## src/rtl/moi_reader.sv

```systemverilog
// moi_reader: reads the four action banks for one state and reduces them
// to the max Q, its action index, and the Q of a requested action.
module moi_reader #(
  parameter int RD_LAT = 1,
  parameter int DW     = 32,
  parameter int SW     = 12
) (
  input  logic          clk,
  input  logic          rst,
  input  logic          req_valid,
  output logic          req_ready,
  input  logic [SW-1:0] S,
  input  logic [1:0]    A_sel,
  output logic [31:0]   RD_ADDR,
  output logic          en0,
  output logic          en1,
  output logic          en2,
  output logic          en3,
  input  logic [DW-1:0] dout0,
  input  logic [DW-1:0] dout1,
  input  logic [DW-1:0] dout2,
  input  logic [DW-1:0] dout3,
  output logic          out_valid,
  output logic [DW-1:0] Q_max,
  output logic [1:0]    A_max,
  output logic [DW-1:0] Q_sel
);

  typedef enum logic [2:0] {
    IDLE,
    RD,
    WAIT,
    CMP,
    FIN
  } state_t;

  localparam logic [1:0] CNT_INIT = 2'(RD_LAT - 1);

  state_t state;
  state_t state_nx;

  logic       rd_en;
  logic       accept;
  logic       last_wait;
  logic [1:0] cnt;
  logic [1:0] a_sel_q;

  logic signed [DW-1:0] w0;
  logic signed [DW-1:0] w1;
  logic signed [DW-1:0] w2;
  logic signed [DW-1:0] w3;

  logic signed [DW-1:0] p0_q;
  logic signed [DW-1:0] p1_q;
  logic                 p0_i;
  logic                 p1_i;

  logic signed [DW-1:0] fin_q;
  logic [1:0]           fin_i;
  logic [DW-1:0]        sel_q;

  always_ff @(posedge clk or negedge rst) begin
    if (!rst) begin
      state <= IDLE;
    end else begin
      state <= state_nx;
    end
  end

  always_comb begin
    state_nx  = state;
    req_ready = 1'b0;
    rd_en     = 1'b0;
    unique case (state)
      IDLE: begin
        req_ready = 1'b1;
        if (req_valid) state_nx = RD;
      end
      RD: begin
        rd_en    = 1'b1;
        state_nx = WAIT;
      end
      WAIT: begin
        if (cnt == 2'd0) state_nx = CMP;
      end
      CMP: state_nx = FIN;
      FIN: state_nx = IDLE;
      default: state_nx = IDLE;
    endcase
  end

  assign accept    = req_valid & req_ready;
  assign last_wait = (state == WAIT) && (cnt == 2'd0);

  assign en0 = rd_en;
  assign en1 = rd_en;
  assign en2 = rd_en;
  assign en3 = rd_en;

  // Second tree level; strict greater-than keeps the lower index on ties.
  always_comb begin
    if (p1_q > p0_q) begin
      fin_q = p1_q;
      fin_i = {1'b1, p1_i};
    end else begin
      fin_q = p0_q;
      fin_i = {1'b0, p0_i};
    end
  end

  always_comb begin
    case (a_sel_q)
      2'd0:    sel_q = w0;
      2'd1:    sel_q = w1;
      2'd2:    sel_q = w2;
      default: sel_q = w3;
    endcase
  end

  always_ff @(posedge clk or negedge rst) begin
    if (!rst) begin
      RD_ADDR   <= '0;
      a_sel_q   <= '0;
      cnt       <= '0;
      w0        <= '0;
      w1        <= '0;
      w2        <= '0;
      w3        <= '0;
      p0_q      <= '0;
      p0_i      <= 1'b0;
      p1_q      <= '0;
      p1_i      <= 1'b0;
      out_valid <= 1'b0;
      Q_max     <= '0;
      A_max     <= '0;
      Q_sel     <= '0;
    end else begin
      out_valid <= 1'b0;
      if (accept) begin
        RD_ADDR <= 32'({S, 2'b00});
        a_sel_q <= A_sel;
      end
      if (state == RD) begin
        cnt <= CNT_INIT;
      end else if (state == WAIT && cnt != 2'd0) begin
        cnt <= cnt - 2'd1;
      end
      if (last_wait) begin
        w0 <= dout0;
        w1 <= dout1;
        w2 <= dout2;
        w3 <= dout3;
      end
      if (state == CMP) begin
        if (w1 > w0) begin
          p0_q <= w1;
          p0_i <= 1'b1;
        end else begin
          p0_q <= w0;
          p0_i <= 1'b0;
        end
        if (w3 > w2) begin
          p1_q <= w3;
          p1_i <= 1'b1;
        end else begin
          p1_q <= w2;
          p1_i <= 1'b0;
        end
      end
      if (state == FIN) begin
        Q_max     <= fin_q;
        A_max     <= fin_i;
        Q_sel     <= sel_q;
        out_valid <= 1'b1;
      end
    end
  end

endmodule

```

## config.mk

```make
export PLATFORM = asap7
export DESIGN_NAME = moi_reader
export DESIGN_NICKNAME = d
export VERILOG_FILES = /design/src/rtl/moi_reader.sv
export SDC_FILE = /design/constraint.sdc
export NUM_CORES = 1
export LEC_CHECK = 0
export CORE_MARGIN = 2.5
export CORE_UTILIZATION = 61
export CORNER = TC
export DETAILED_ROUTE_END_ITERATION = 6
export DONT_BUFFER_PORTS = 1
export GPL_TIMING_DRIVEN = 0
export PLACE_DENSITY = 0.79
export SETUP_SLACK_MARGIN = 20.0
export SLEW_MARGIN = 20
export SYNTH_ARGS = -nofsm -noshare
export SYNTH_HDL_FRONTEND = slang
export SYNTH_SLANG_ARGS = --single-unit
```

## constraint.sdc

```tcl
# times in ps, capacitances in fF
create_clock -name clk -period 840 [get_ports clk]
set_clock_uncertainty 20 [all_clocks]
set_input_delay 42 -clock clk [delete_from_list [all_inputs] [get_ports clk]]
set_output_delay 42 -clock clk [all_outputs]
set_load 0.5 [all_outputs]
```

## asap7_excerpts/config.mk

```make
# Some lines of asap7/config.mk
# A value set with ?= is a default, which the design's own settings replace.
export DONT_USE_CELLS          = *x1p*_ASAP7* *xp*_ASAP7*
export DONT_USE_CELLS          += SDF* ICG*
export IO_PLACER_H             ?= M4
export IO_PLACER_V             ?= M5
export MIN_ROUTING_LAYER       ?= M2
export MIN_CLK_ROUTING_LAYER   ?= M4
export MAX_ROUTING_LAYER       ?= M7
```

## asap7_excerpts/tech.lef

```lef
# Some lines of asap7/lef/asap7_tech_1x_201209.lef
LAYER M1
  TYPE ROUTING ;
  DIRECTION VERTICAL ;
  PITCH 0.036 ;
  WIDTH 0.018 ;
END M1
LAYER M2
  TYPE ROUTING ;
  DIRECTION HORIZONTAL ;
  WIDTH 0.018 ;
  PITCH 0.045 0.036 ;
END M2
LAYER M3
  TYPE ROUTING ;
  DIRECTION VERTICAL ;
  PITCH 0.036 ;
  WIDTH 0.018 ;
END M3
LAYER M4
  TYPE ROUTING ;
  DIRECTION HORIZONTAL ;
  PITCH 0.048 ;
  WIDTH 0.024 ;
END M4
LAYER M5
  TYPE ROUTING ;
  DIRECTION VERTICAL ;
  PITCH 0.048 ;
  WIDTH 0.024 ;
END M5
LAYER M6
  TYPE ROUTING ;
  DIRECTION HORIZONTAL ;
  PITCH 0.064 ;
  WIDTH 0.032 ;
END M6
LAYER M7
  TYPE ROUTING ;
  DIRECTION VERTICAL ;
  PITCH 0.064 ;
  WIDTH 0.032 ;
  TYPE ROUTING ;
  DIRECTION VERTICAL ;
END M7
# Some lines of asap7/lef/asap7sc7p5t_28_R_1x_220121a.lef
SITE asap7sc7p5t
  CLASS CORE ;
  SIZE 0.054 BY 0.270 ;
END asap7sc7p5t
```

## asap7_excerpts/setRC.tcl

```tcl
# Some lines of asap7/setRC.tcl
# Resistance in kohm and capacitance in fF, per um of wire. Final timing uses extracted values instead.
set_layer_rc -layer M2 -resistance 4.62311E-02 -capacitance 1.84542E-01
set_layer_rc -layer M3 -resistance 3.63251E-02 -capacitance 1.53955E-01
set_layer_rc -layer M4 -resistance 2.03083E-02 -capacitance 1.89434E-01
set_layer_rc -layer M5 -resistance 1.93005E-02 -capacitance 1.71593E-01
set_layer_rc -layer M6 -resistance 1.18619E-02 -capacitance 1.76146E-01
set_layer_rc -layer M7 -resistance 1.25311E-02 -capacitance 1.47030E-01
set_wire_rc -signal -resistance 3.23151E-02 -capacitance 1.73323E-01
set_wire_rc -clock -resistance 5.13971E-02 -capacitance 1.44549E-01
```

## asap7_excerpts/cells.lib

```liberty
/* Excerpt of the cell library that the flow read, with its values unchanged. Cells: for some kinds
   of gate, the type with the most instances after synthesis of the first run. It also covers part
   of the worst setup path after layout of the first run. Delay tables are given for some arcs of
   that path, cut to the rows and columns near its slews and loads. Where several tables fit an
   arc's edges, the slowest sets its delay; tables that set no delay on this path are left out. All
   files have the units and conditions of the first. Everything else is left out. */
/* asap7/lib/NLDM/asap7sc7p5t_AO_RVT_TT_nldm_211120.lib.gz */
library (asap7sc7p5t_AO_RVT_TT_nldm_211120) {
  delay_model : table_lookup;
  capacitive_load_unit (1,ff);
  leakage_power_unit : "1pW";
  time_unit : "1ps";
  voltage_unit : "1V";
  nom_temperature : 25;
  nom_voltage : 0.7;
  operating_conditions (PVT_0P7V_25C) {
    process : 1;
    temperature : 25;
    voltage : 0.7;
  }
  lu_table_template (delay_template_7x7_x1) {
    variable_1 : input_net_transition;
    variable_2 : total_output_net_capacitance;
  }
  cell (AO31x2_ASAP7_75t_R) {
    area : 0.23328;
    pin (Y) {
      direction : output;
      function : "(A1 * A2 * A3) + (B)";
      timing () {
        related_pin : "B";
        timing_sense : positive_unate;
        timing_type : combinational;
        when : "(A1 * A2 * !A3)";
        cell_fall (delay_template_7x7_x1) {
          index_1 ("10, 20");
          index_2 ("1.44, 2.88");
          values ( \
            "21.2355, 24.3222", \
            "24.5099, 27.5614" \
          );
        }
      }
    }
    pin (A1) {
      direction : input;
      capacitance : 1.10756;
      rise_capacitance : 1.09548;
      fall_capacitance : 1.10756;
    }
    pin (A2) {
      direction : input;
      capacitance : 1.03094;
      rise_capacitance : 1.03094;
      fall_capacitance : 1.02899;
    }
    pin (A3) {
      direction : input;
      capacitance : 1.02065;
      rise_capacitance : 1.02065;
      fall_capacitance : 1.01781;
    }
    pin (B) {
      direction : input;
      capacitance : 0.911775;
      rise_capacitance : 0.911775;
      fall_capacitance : 0.910546;
    }
  }
}
/* asap7/lib/NLDM/asap7sc7p5t_INVBUF_RVT_TT_nldm_220122.lib.gz */
library (asap7sc7p5t_INVBUF_RVT_TT_nldm_211120) {
  cell (INVx1_ASAP7_75t_R) {
    area : 0.04374;
    leakage_power () {
      value : 51.1588;
    }
    pin (Y) {
      direction : output;
      function : "!A";
    }
    pin (A) {
      direction : input;
      capacitance : 0.619928;
      rise_capacitance : 0.619928;
      fall_capacitance : 0.619647;
    }
  }
}
/* asap7/lib/NLDM/asap7sc7p5t_OA_RVT_TT_nldm_211120.lib.gz */
library (asap7sc7p5t_OA_RVT_TT_nldm_211120) {
  lu_table_template (delay_template_7x7_x1) {
    variable_1 : input_net_transition;
    variable_2 : total_output_net_capacitance;
  }
  cell (OA211x2_ASAP7_75t_R) {
    area : 0.11664;
    pin (Y) {
      direction : output;
      function : "(A1 * B * C) + (A2 * B * C)";
      timing () {
        related_pin : "B";
        timing_sense : positive_unate;
        timing_type : combinational;
        when : "(A1 * A2 * C)";
        cell_fall (delay_template_7x7_x1) {
          index_1 ("5, 10, 20");
          index_2 ("1.44, 2.88");
          values ( \
            "35.09, 39.0991", \
            "36.8354, 40.8781", \
            "40.1358, 44.159" \
          );
        }
      }
    }
    pin (A1) {
      direction : input;
      capacitance : 0.488092;
      rise_capacitance : 0.483123;
      fall_capacitance : 0.488092;
    }
    pin (A2) {
      direction : input;
      capacitance : 0.516908;
      rise_capacitance : 0.516651;
      fall_capacitance : 0.516908;
    }
    pin (B) {
      direction : input;
      capacitance : 0.393812;
      rise_capacitance : 0.393812;
      fall_capacitance : 0.387549;
    }
    pin (C) {
      direction : input;
      capacitance : 0.404454;
      rise_capacitance : 0.404454;
      fall_capacitance : 0.395856;
    }
  }
}
/* asap7/lib/NLDM/asap7sc7p5t_SEQ_RVT_TT_nldm_220123.lib */
library (asap7sc7p5t_SEQ_RVT_TT_nldm_220123) {
  lu_table_template (delay_template_7x7) {
    variable_1 : input_net_transition;
    variable_2 : total_output_net_capacitance;
  }
  cell (DFFASRHQNx1_ASAP7_75t_R) {
    area : 0.37908;
    leakage_power () {
      value : 288.555;
    }
    pin (QN) {
      direction : output;
      function : "IQN";
      timing () {
        related_pin : "CLK";
        timing_sense : non_unate;
        timing_type : rising_edge;
        cell_rise (delay_template_7x7) {
          index_1 ("10, 20");
          index_2 ("2.88, 5.76, 11.52");
          values ( \
            "66.7304, 80.8384, 105.117", \
            "70.0939, 84.197, 108.496" \
          );
        }
      }
    }
    pin (CLK) {
      direction : input;
      capacitance : 0.462899;
      rise_capacitance : 0.462899;
      fall_capacitance : 0.461096;
    }
    pin (D) {
      direction : input;
      capacitance : 0.561679;
      rise_capacitance : 0.561679;
      fall_capacitance : 0.558755;
    }
    pin (RESETN) {
      direction : input;
      capacitance : 0.73979;
      rise_capacitance : 0.73979;
      fall_capacitance : 0.737324;
    }
    pin (SETN) {
      direction : input;
      capacitance : 1.07945;
      rise_capacitance : 1.07724;
      fall_capacitance : 1.07945;
    }
    ff (IQN,IQNN) {
      clear : "!SETN";
      clocked_on : "CLK";
      next_state : "!D";
      preset : "!RESETN";
    }
  }
}
/* asap7/lib/NLDM/asap7sc7p5t_SIMPLE_RVT_TT_nldm_211120.lib.gz */
library (asap7sc7p5t_SIMPLE_RVT_TT_nldm_211120) {
  lu_table_template (delay_template_7x7_x1) {
    variable_1 : input_net_transition;
    variable_2 : total_output_net_capacitance;
  }
  cell (AND2x2_ASAP7_75t_R) {
    area : 0.08748;
    leakage_power () {
      value : 149.786;
    }
    pin (Y) {
      direction : output;
      function : "(A * B)";
    }
    pin (A) {
      direction : input;
      capacitance : 0.483326;
      rise_capacitance : 0.483326;
      fall_capacitance : 0.470103;
    }
    pin (B) {
      direction : input;
      capacitance : 0.526322;
      rise_capacitance : 0.526025;
      fall_capacitance : 0.526322;
    }
  }
  cell (NAND2x1_ASAP7_75t_R) {
    area : 0.08748;
    leakage_power () {
      value : 91.2355;
    }
    pin (Y) {
      direction : output;
      function : "(!A) + (!B)";
    }
    pin (A) {
      direction : input;
      capacitance : 0.990183;
      rise_capacitance : 0.990183;
      fall_capacitance : 0.953971;
    }
    pin (B) {
      direction : input;
      capacitance : 0.990331;
      rise_capacitance : 0.988843;
      fall_capacitance : 0.990331;
    }
  }
  cell (XNOR2x2_ASAP7_75t_R) {
    area : 0.16038;
    pin (Y) {
      direction : output;
      function : "(A * B) + (!A * !B)";
      timing () {
        related_pin : "B";
        timing_sense : negative_unate;
        timing_type : combinational;
        when : "!A";
        cell_fall (delay_template_7x7_x1) {
          index_1 ("80, 160");
          index_2 ("1.44, 2.88");
          values ( \
            "47.7911, 51.4048", \
            "55.7011, 59.3283" \
          );
        }
      }
    }
    pin (A) {
      direction : input;
      capacitance : 0.972655;
      rise_capacitance : 0.968393;
      fall_capacitance : 0.972655;
    }
    pin (B) {
      direction : input;
      capacitance : 0.940348;
      rise_capacitance : 0.940348;
      fall_capacitance : 0.83577;
    }
  }
}
```

; Word-level counts from Yosys, hierarchy flattened
; Index checks and enable logic that the tools add are counted.
[classes]
n_addsub = 1
order_cmp = 3
mux = 15
eq_ne = 8
reduce_logical = 8
bitwise_logic = 1
[op_table]
columns = operator, n
row1 = greater-than comparator 32 bit, 3
row2 = 2-to-1 mux 32 bit, 3
row3 = one-hot mux 32 bit (3 select lines), 1
row4 = one-hot mux 3 bit (4 select lines), 1
row5 = "equality test 3 x 2 -> 1 bit, second input constant", 2
row6 = 2-to-1 mux 2 bit, 3
row7 = 2-to-1 mux 3 bit, 2
row8 = 2-to-1 mux 1 bit, 5
row9 = logical NOT 2 bit, 2
row10 = nonzero test 2 bit, 2
row11 = "equality test 3 x 1 -> 1 bit, second input constant", 1
row12 = "equality test 3 bit, second input constant", 1
row13 = logical NOT 3 bit, 1
row14 = "equality test 2 x 1 -> 1 bit, second input constant", 1
row15 = "equality test 2 bit, second input constant", 1
row16 = logical AND 1 bit, 2
row17 = "inequality test 2 x 1 -> 1 bit, second input constant", 1
row18 = "inequality test 2 bit, second input constant", 1
row19 = AND reduction 2 bit, 1
row20 = "subtractor 2 x 1 -> 2 bit, second input constant", 1
row21 = bitwise AND 1 bit, 1
[word_totals]
out_inout_bits = 104
word_cells = 52
input_bits = 145
regBits = 280

; Depth between registers and ports, before layout
; Gate-level depths: netlist of the first run.
[logic_depth]
word_depth = 4
ltp_mapped = 11
depth_no_buf = 8

; Least setup slack after synthesis of the first run
; OpenSTA, ideal clock, no wires.
[synth_path]
path_type = register to register
startpoint = reg w0[13]
endpoint = reg p0_q[18]
stages_incl_launch_ff = 11
synth_period_minus_slack_ps = 393.9
slack_ps = 446.1
arrival_time_ps = 354.9
path_buffers = 2
setup_time_ps = 19.0
t_required_ps = 801.0
path_cell_list = DFFASRHQNx1 -> XNOR2x1 -> OA211x2 -> OA211x2 -> AO221x1 -> AO31x2 -> AO221x1 -> BUFx6f -> BUFx6f -> AOI211x1 -> AO211x2
[synth_via]
elab_chain_cells = 2
[synth_lines]
columns = item, line_no
row1 = "start, declared", 48  ; logic signed [DW-1:0] w0;
row2 = "start signal, assigned", 149  ; w0 <= dout0;
row3 = greater-than comparator 32 bit, 155  ; if (w1 > w0) begin
row4 = 2-to-1 mux 32 bit, 155
row5 = "end signal, assigned", 156  ; p0_q <= w1;
row6 = "end signal, assigned", 159  ; p0_q <= w0;
row7 = "end, declared", 53  ; logic signed [DW-1:0] p0_q;
; Every way passes these cells.
; A chain may end at the register's enable or synchronous reset.

; Worst setup path in the final report of the first run
[layout_path]
startpoint = reg w0[9]
endpoint = reg p0_q[4]
; Same word-level chain as after synthesis.

; The excerpt's cells in the synthesized netlist of the first run
[synth_cells_by_type]
columns = cell_type, n, total_area_um2
row1 = DFFASRHQNx1, 280, 106.142
row2 = INVx1, 226, 9.885
row3 = AND2x2, 190, 16.621
row4 = NAND2x1, 162, 14.172
row5 = OA211x2, 111, 12.947
row6 = XNOR2x2, 36, 5.774
row7 = AO31x2, 1, 0.233
row8 = other types (40), 832, 92.350
row9 = all cells, 1838, 258.124

; Cell delays on the worst setup path of the routed design of the first run
; With extracted wires. A load is pins plus wire; the timer also models wire resistance, so a delay can differ from the table's value at that load.
[layout_launch]
path_type = register to register
launch_clock_arrival_ps = 104.3
[layout_path_arcs]
columns = cell_type, arc, edges, wire_delay_in_ps, in_slew_ps, load_cap_fF, cell_delay_ps, out_arrival_ps
row1 = DFFASRHQNx1, CLK to QN, rise to rise, 0.0, 18.1, 8.37, 94.1, 198.3
row2 = XNOR2x2, B to Y, rise to fall, 1.0, 88.5, 0.65, 46.6, 246.0
row3 = OA211x2, B to Y, fall to fall, 0.1, 10.6, 2.59, 40.2, 286.2
row4 = AO22x1, B1 to Y, fall to fall, 0.1, 19.6, 0.69, 29.2, 315.5
row5 = AO221x1, B2 to Y, fall to fall, 0.1, 10.9, 1.67, 33.4, 349.0
row6 = AO31x2, B to Y, fall to fall, 0.3, 18.9, 1.83, 24.9, 374.1
row7 = AO221x1, B2 to Y, fall to fall, 0.3, 10.9, 1.63, 33.3, 407.7
row8 = BUFx6f, A to Y, fall to fall, 0.2, 18.6, 11.08, 25.8, 433.7
row9 = BUFx3, A to Y, fall to fall, 0.5, 18.8, 11.18, 32.9, 467.0
row10 = AOI211x1, A1 to Y, fall to rise, 0.7, 31.7, 1.77, 25.0, 492.8
row11 = OR3x2, C to Y, rise to rise, 0.3, 42.0, 0.64, 25.5, 518.6
[layout_path_end]
arrival_time_ps = 518.6
t_required_ps = 899.9
slack_ps = 381.2

==> results of run 1 <==
## routing by layer
layer  wire [µm]  share of wire  up-vias
M7            27         0.0027        -
M3          4670           0.47     3835
M6            34         0.0034       10
M2          2260           0.23    12400
M1             -              -     7997
M4          1990           0.20      828
M5           939          0.095       52
## worst paths after layout
| path | slack [ps] | start | endpoint |
|---|---|---|---|
| min in group clk | 7 | dout2[22] | w2[22] |
| max reg2reg | 381 | w0[9] | p0_q[4] |
| min reg2reg | 40 | Q_sel[25] | Q_sel[25] |
| min | 2 | rst | p1_q[18] |
| max | 381 | w0[9] | p0_q[4] |
| max in group asynchronous | 628 | rst | w1[0] |
## cell usage after synthesis (all sizes together), types with 2 or more instances
cell type  instances
OA22              11
OR5                3
AO211             36
AND3              37
XNOR2             39
BUF              155
AO222              4
AND2             192
NAND2            163
AO221              8
XOR2              23
AOI211            63
OR2               11
AOI21             16
AOI22             17
DFFASRHQN        280
NOR2              64
AND5               2
OA21              36
AND4              46
AO22              19
INV              226
NAND3              2
OAI21             11
OA211            111
OR3               81
AO21             153
MAJ                8
OA31               2
OAI22              7
OR4                5
AOI221             2
## critical path: cells and delay by family (launching register included)
family	cells	cell delay, ps
AOI/OAI and AO/OA	6	186
and+or+nand+nor	1	25
buffers and inverters	2	59
xor gates and xnor gates	1	47
DFF	1	94
## cell families (layout without fill, tap and decap cells)
family	after synthesis	after routing	synth area share
other cells	2	300	0.000339
fa+ha+maj	8	8	0.00407
flops	280	280	0.411
buf+inv	381	1160	0.0882
simple gates	607	607	0.212
xor+xnor	62	62	0.0387
compound gates	498	498	0.245
## registers in the layout, indices dropped and copies added, names as in the netlist, 32 cells and up
name / cells
w1: 32
w2: 32
w3: 32
p1_q: 32
w0: 32
p0_q: 32
Q_sel: 32
Q_max: 32
## cells in the final DEF, fill, tap and decap left out, types with 3 or more instances in the layout
cell type / n
AND2x2: 190
AND3x1: 37
AND4x1: 46
AO211x2: 36
AO21x1: 152
AO221x1: 8
AO222x2: 4
AO22x1: 19
AOI211x1: 63
AOI21x1: 16
AOI22x1: 17
BUFx10: 5
BUFx12f: 3
BUFx2: 854
BUFx24: 3
BUFx3: 8
BUFx4: 5
BUFx6f: 11
BUFx8: 40
DFFASRHQNx1: 280
INVx1: 226
MAJx2: 8
NAND2x1: 162
NOR2x1: 64
OA211x2: 111
OA21x2: 36
OA22x2: 11
OAI21x1: 11
OAI22x1: 7
OR2x2: 11
OR3x1: 61
OR3x2: 20
OR4x1: 5
OR5x1: 3
TIEHIx1: 280
TIELOx1: 20
XNOR2x1: 3
XNOR2x2: 36
XOR2x2: 23
## report_power, final
part	leakage [nW]	internal [W]	switching, W	total [W]
combinational	180	0.00104	0.000991	0.00203
clock	13.1	0.000216	0.000160	0.000376
sequential	48.6	0.000675	0.000271	0.000946
total	241	0.00193	0.00142	0.00335
## metrics by stage
step / power [W] / setup WS, ps
4_1_cts: 0.00309 / 401
2_1_floorplan: 0.00224 / 446
3_3_place_gp: 0.00247 / 408
5_1_grt: 0.00339 / 386
6_report: 0.00335 / 381
3_5_place_dp: 0.00250 / 405
## layout make-up
cell class | instances | area [µm²]
flip-flops and latches | 280 | 106
inverters | 226 | 9.89
tie cells | 300 | 13.1
multi-input cells | 1175 | 129
plain buffers | 155 | 12.9
well taps | 150 | 4.37
clock buffers | 62 | 9.56
repair buffers | 714 | 53.0
clock inverters | 3 | 0.496
fillers | 1511 | 77.0
==> metrics.txt, run 1 <==
vias in the first global route=19900; Synth Flop Type=DFFASRHQNx1; post-synthesis sequential area ratio=0.411; # IOs=249; vias per cell=slightly above 8; type of the worst min-delay path=input pin to asynchronous set/reset pin; pwr dens=9900 nW/µm²; routability cong.=0.696; final hold vios=0; largest net degree at the start of global routing=176; DIE AREA=654 µm²; FFs w/ async S/R, synth=1.00; Clock Pin Slew Worst Setup and Hold Paths=18 ps; RSZ-0062 raised after global routing=false; Seq cells post-synth=280; Layout area overhead=31.2%; actual slew at the worst max-slew pin=299 ps; GRT Total Usage=0.151; fin crit period=459 ps; CTS Sinks=280; antenna fix cells=0; Initial Util=0.621; Cell variety after synth=47; first drt pass iteration count=6; DP Area=276 µm²; Die Wd=~26 µm; clk root buf=BUFx4; outcome=finished clean; vias=~25000; leakage power=241 nW; max-capacitance violation count=0; CP Launch Type=register; Finished Layout Cells=3065; CP most frequent cell=AO221x1; fin util=0.815; grt total ovfl=0; Worst-Skew Late Latency=106 ps; Post-CTS Setup Bufs=0; share of post-route cells with drive strength above 1=0.490; CTS buffer count=36; synthesized cell area=258 µm²; crit-path max cell delay=94 ps; crit share post-route=0.546; wire per inst=3.24 µm; Avg Synthesized Cell Area=between 0.1 and 0.15 µm²; worst-path cell chain=XNOR2x2 > OA211x2 > AO22x1 > AO221x1 > AO31x2 > AO221x1 > BUFx6f > BUFx3 > AOI211x1 > OR3x2; Iter 0 DRT Violations=917; ANT nets after route=0; Final setup viols=0; CTS tree=built; sum of negative setup slack=0 ps; num rows=75; Post-Route WL=9.93 mm; Worst path slowest cell=DFFASRHQNx1; IR drop worst, VDD=3.78 mV; Post-layout nets=between 3000 and 4000; placed wire-length estimate=6.00 mm; crit path max fanout=10; Cells after DPL=~2300; hold_ws=about 1.8 ps; Non-Filler Cell Area, Final=roughly 340 µm²; global-route wire length before repair=12.1 mm; die height=around 26 µm; H-tree depth=2; r2r worst-path depth=10; Worst EP required=900 ps; M2 Usage GRT=0.296; M4 usage=0.0712; gr busiest metal=M3; Hold Buf Count CTS=471; YS warnings=1; Crit Path Class=register to register; clock tree buffer depth=3; max_slew headroom=0.0658; dominant cells by area after synthesis=DFFASRHQNx1 (41%), AND2x2 (6.4%), NAND2x1 (5.5%); FMAX=between 2 and 2.5 GHz; WP data arrival=519 ps; dominant cell type by area after synthesis=DFFASRHQNx1; Slew Limit Fails=0; Residual DRC=0; Synth top area share=0.411; M3 global-route usage=0.309; CP Capture Type=register; Mapped Cells=1838; core area=416 µm²; port bufs=0
Note: power is estimated with default switching activity, not from simulation.
==> inputs of run 2 (changes only) <==
- clock period: 840 -> 458 ps (I/O delays scaled with it)
==> run 2 against run 1 <==
Net effect: critical endpoint is now p0_q[23]; combinational power rose by 100%; total power rose by 95%; first-iteration DRC count rose by 33%; via count rose by 7.1%; sequential power rose by 83%; wire length rose by 7.9%; core utilization rose by 2.9 points.
==> metrics.txt, run 2 (synthesized netlist as in run 1, its figures left out) <==
outcome=finished clean; H-tree depth=2; WL M3=4.98 mm; # IOs=249; Post-layout nets=3195; ANT nets after route=0; grt total ovfl=0; clk root buf=BUFx4; switching share of power=0.423; RSZ-0062 raised after global routing=false; Worst Slack Setup Final=7.00 ps; max-capacitance violation count=0; crit-path max cell delay=92 ps; CP Launch Type=register; fillers=roughly 1200; worst-path cell chain=XOR2x2 > AO211x2 > OR3x1 > OR4x1 > OA31x2 > AND2x4 > BUFx4f > BUFx4f > AND3x1 > OR3x2; r2r setup slk=7 ps; Post-Route WL=10.7 mm; Slew Limit Fails=0; actual slew at the worst max-slew pin=303 ps; Worst EP required=531 ps; M2 Routed Length=approximately 2.2 mm; r2r worst-path depth=10; crit path max fanout=10; Internal=0.00376 W; share of post-route cells with drive strength above 1=0.517; dpl ws=~23 ps; Worst Hold Endpoint=w3[26]; GRT Total Usage=0.152; DP Area=276 µm²; antenna fix cells=0; CTS buffer count=36; CTS Sinks=280; max_slew headroom=0.0527; vias in the first global route=20200; type of the worst min-delay path=input pin to register; final hold vios=0; Final setup viols=0; Cells after DPL=approximately 2300; Worst path slowest cell=DFFASRHQNx1; wire per inst=between 3 and 4 µm; sum of negative setup slack=0 ps; routability cong.=0.696; Reg power frac=0.266; Pwr Total=0.00653 W; largest net degree at the start of global routing=176; clock share of power=0.106; die height=25.6 µm; placed wire-length estimate=6.00 mm; Initial Util=0.621; Gate power share=0.628; IR drop worst, VDD=6.82 mV; CP most frequent cell=BUFx4f; fin crit period=451 ps; global-route wire length before repair=12.2 mm; hold path startpoint=dout3[26]; DIE AREA=654 µm²; commonest non-fill, non-tap cell in the layout=BUFx2; core area=approximately 420 µm²; Worst-Skew Late Latency=between 100 and 150 ps; port bufs=0; crit share post-route=0.985; Buf+Inv Stages, Crit Path=2; R2R Path Start=w0[25]; first drt pass iteration count=6; Finished Layout Cells=3227; CP top delay family=simple AND/OR/NAND/NOR gates; Hold Path Depth=7; num rows=75; Sw Pwr=0.00276 W; vias=26900; pwr dens=18600 nW/µm²; Non-Filler Cell Area, Final=between 300 and 400 µm²; commonest non-fill, non-tap cells in the layout=BUFx2 (997), DFFASRHQNx1 (280), TIEHIx1 (280); vias per cell=8.34; Die Wd=between 20 and 30 µm; Layout area overhead=35.9%; reg-to-reg endpoint=p0_q[23]; CTS tree=built; Crit Path Class=register to register; Iter 0 DRT Violations=1223; Clock Pin Slew Worst Setup and Hold Paths=~18 ps; clock tree buffer depth=3; M4 routed WL=2.28 mm; FMAX=2.22 GHz; CP Capture Type=register; Residual DRC=0; leakage power=254 nW; WP data arrival=524 ps
==> run 2: worst min-delay path: stages <==
cell	delay (ps)
BUFx2	15
BUFx2	17
BUFx2	17
AO21x1	19
BUFx2	18
BUFx2	18
BUFx2	18
==> run 2: what timing repair did <==
item	in CTS	in global routing
pin swaps	0	0
hold endpoints to repair	423	117
setup buffers	1	16
hold buffers	472	385
setup endpoints to repair	2	67
==> run 2: power by group through the flow <==
stage / registers, W / logic, W / clock network, W
after floorplan: 0.00158 / 0.00252 / 0
after global routing: 0.00173 / 0.00413 / 0.000702
after global placement: 0.00170 / 0.00284 / 0
final: 0.00173 / 0.00410 / 0.000694
after detailed placement: 0.00171 / 0.00288 / 0
after CTS: 0.00169 / 0.00336 / 0.000665
==> run 2: how the worst max path moves through the flow <==
| stage | end | depth (start not counted) | slack, ps | from |
|---|---|---|---|---|
| 2_1_floorplan | p0_q[18] | 10 | 64 | w0[13] |
| 3_3_place_gp | p0_q[4] | 10 | 26 | w0[13] |
| 3_5_place_dp | p0_q[30] | 10 | 23 | w0[13] |
| 4_1_cts | p0_q[4] | 10 | 20 | w0[9] |
| 5_1_grt | p0_q[4] | 10 | 12 | w0[10] |
| 6_report | p0_q[23] | 10 | 7 | w0[25] |
==> run 2: stage by stage <==
| stage | hold slack, ps | utilization |
|---|---|---|
| after global placement | 5.44 | 0.663 |
| after detailed placement | -9.44 | 0.664 |
| after CTS | -62.9 | 0.772 |
| after global routing | 1.69 | 0.844 |
| after floorplan | -18.3 | - |
| final | 5.23 | 0.844 |
==> run 2: routing by layer <==
metal,share of wire,global-route usage,vias up
M3,0.46,0.312,4452
M1,-,-,8320
M7,0.0053,0.00233,-
M2,0.21,0.289,12900
M5,0.10,0.0662,84
M6,0.0050,0,37
M4,0.21,0.0780,1097
==> run 2: layout make-up <==
cell class                      instances  area (µm²)  area share
Tie cell                              300        13.1      0.0374
Buffer                                155        12.9      0.0368
Sequential cell                       280         106       0.303
Timing Repair Buffer                  876        65.0       0.185
Tap cell                              150        4.37      0.0125
Inverter                              226        9.89      0.0282
Clock inverter                          3       0.496     0.00141
Multi-Input combinational cell       1175         129       0.368
Clock buffer                           62        9.56      0.0273
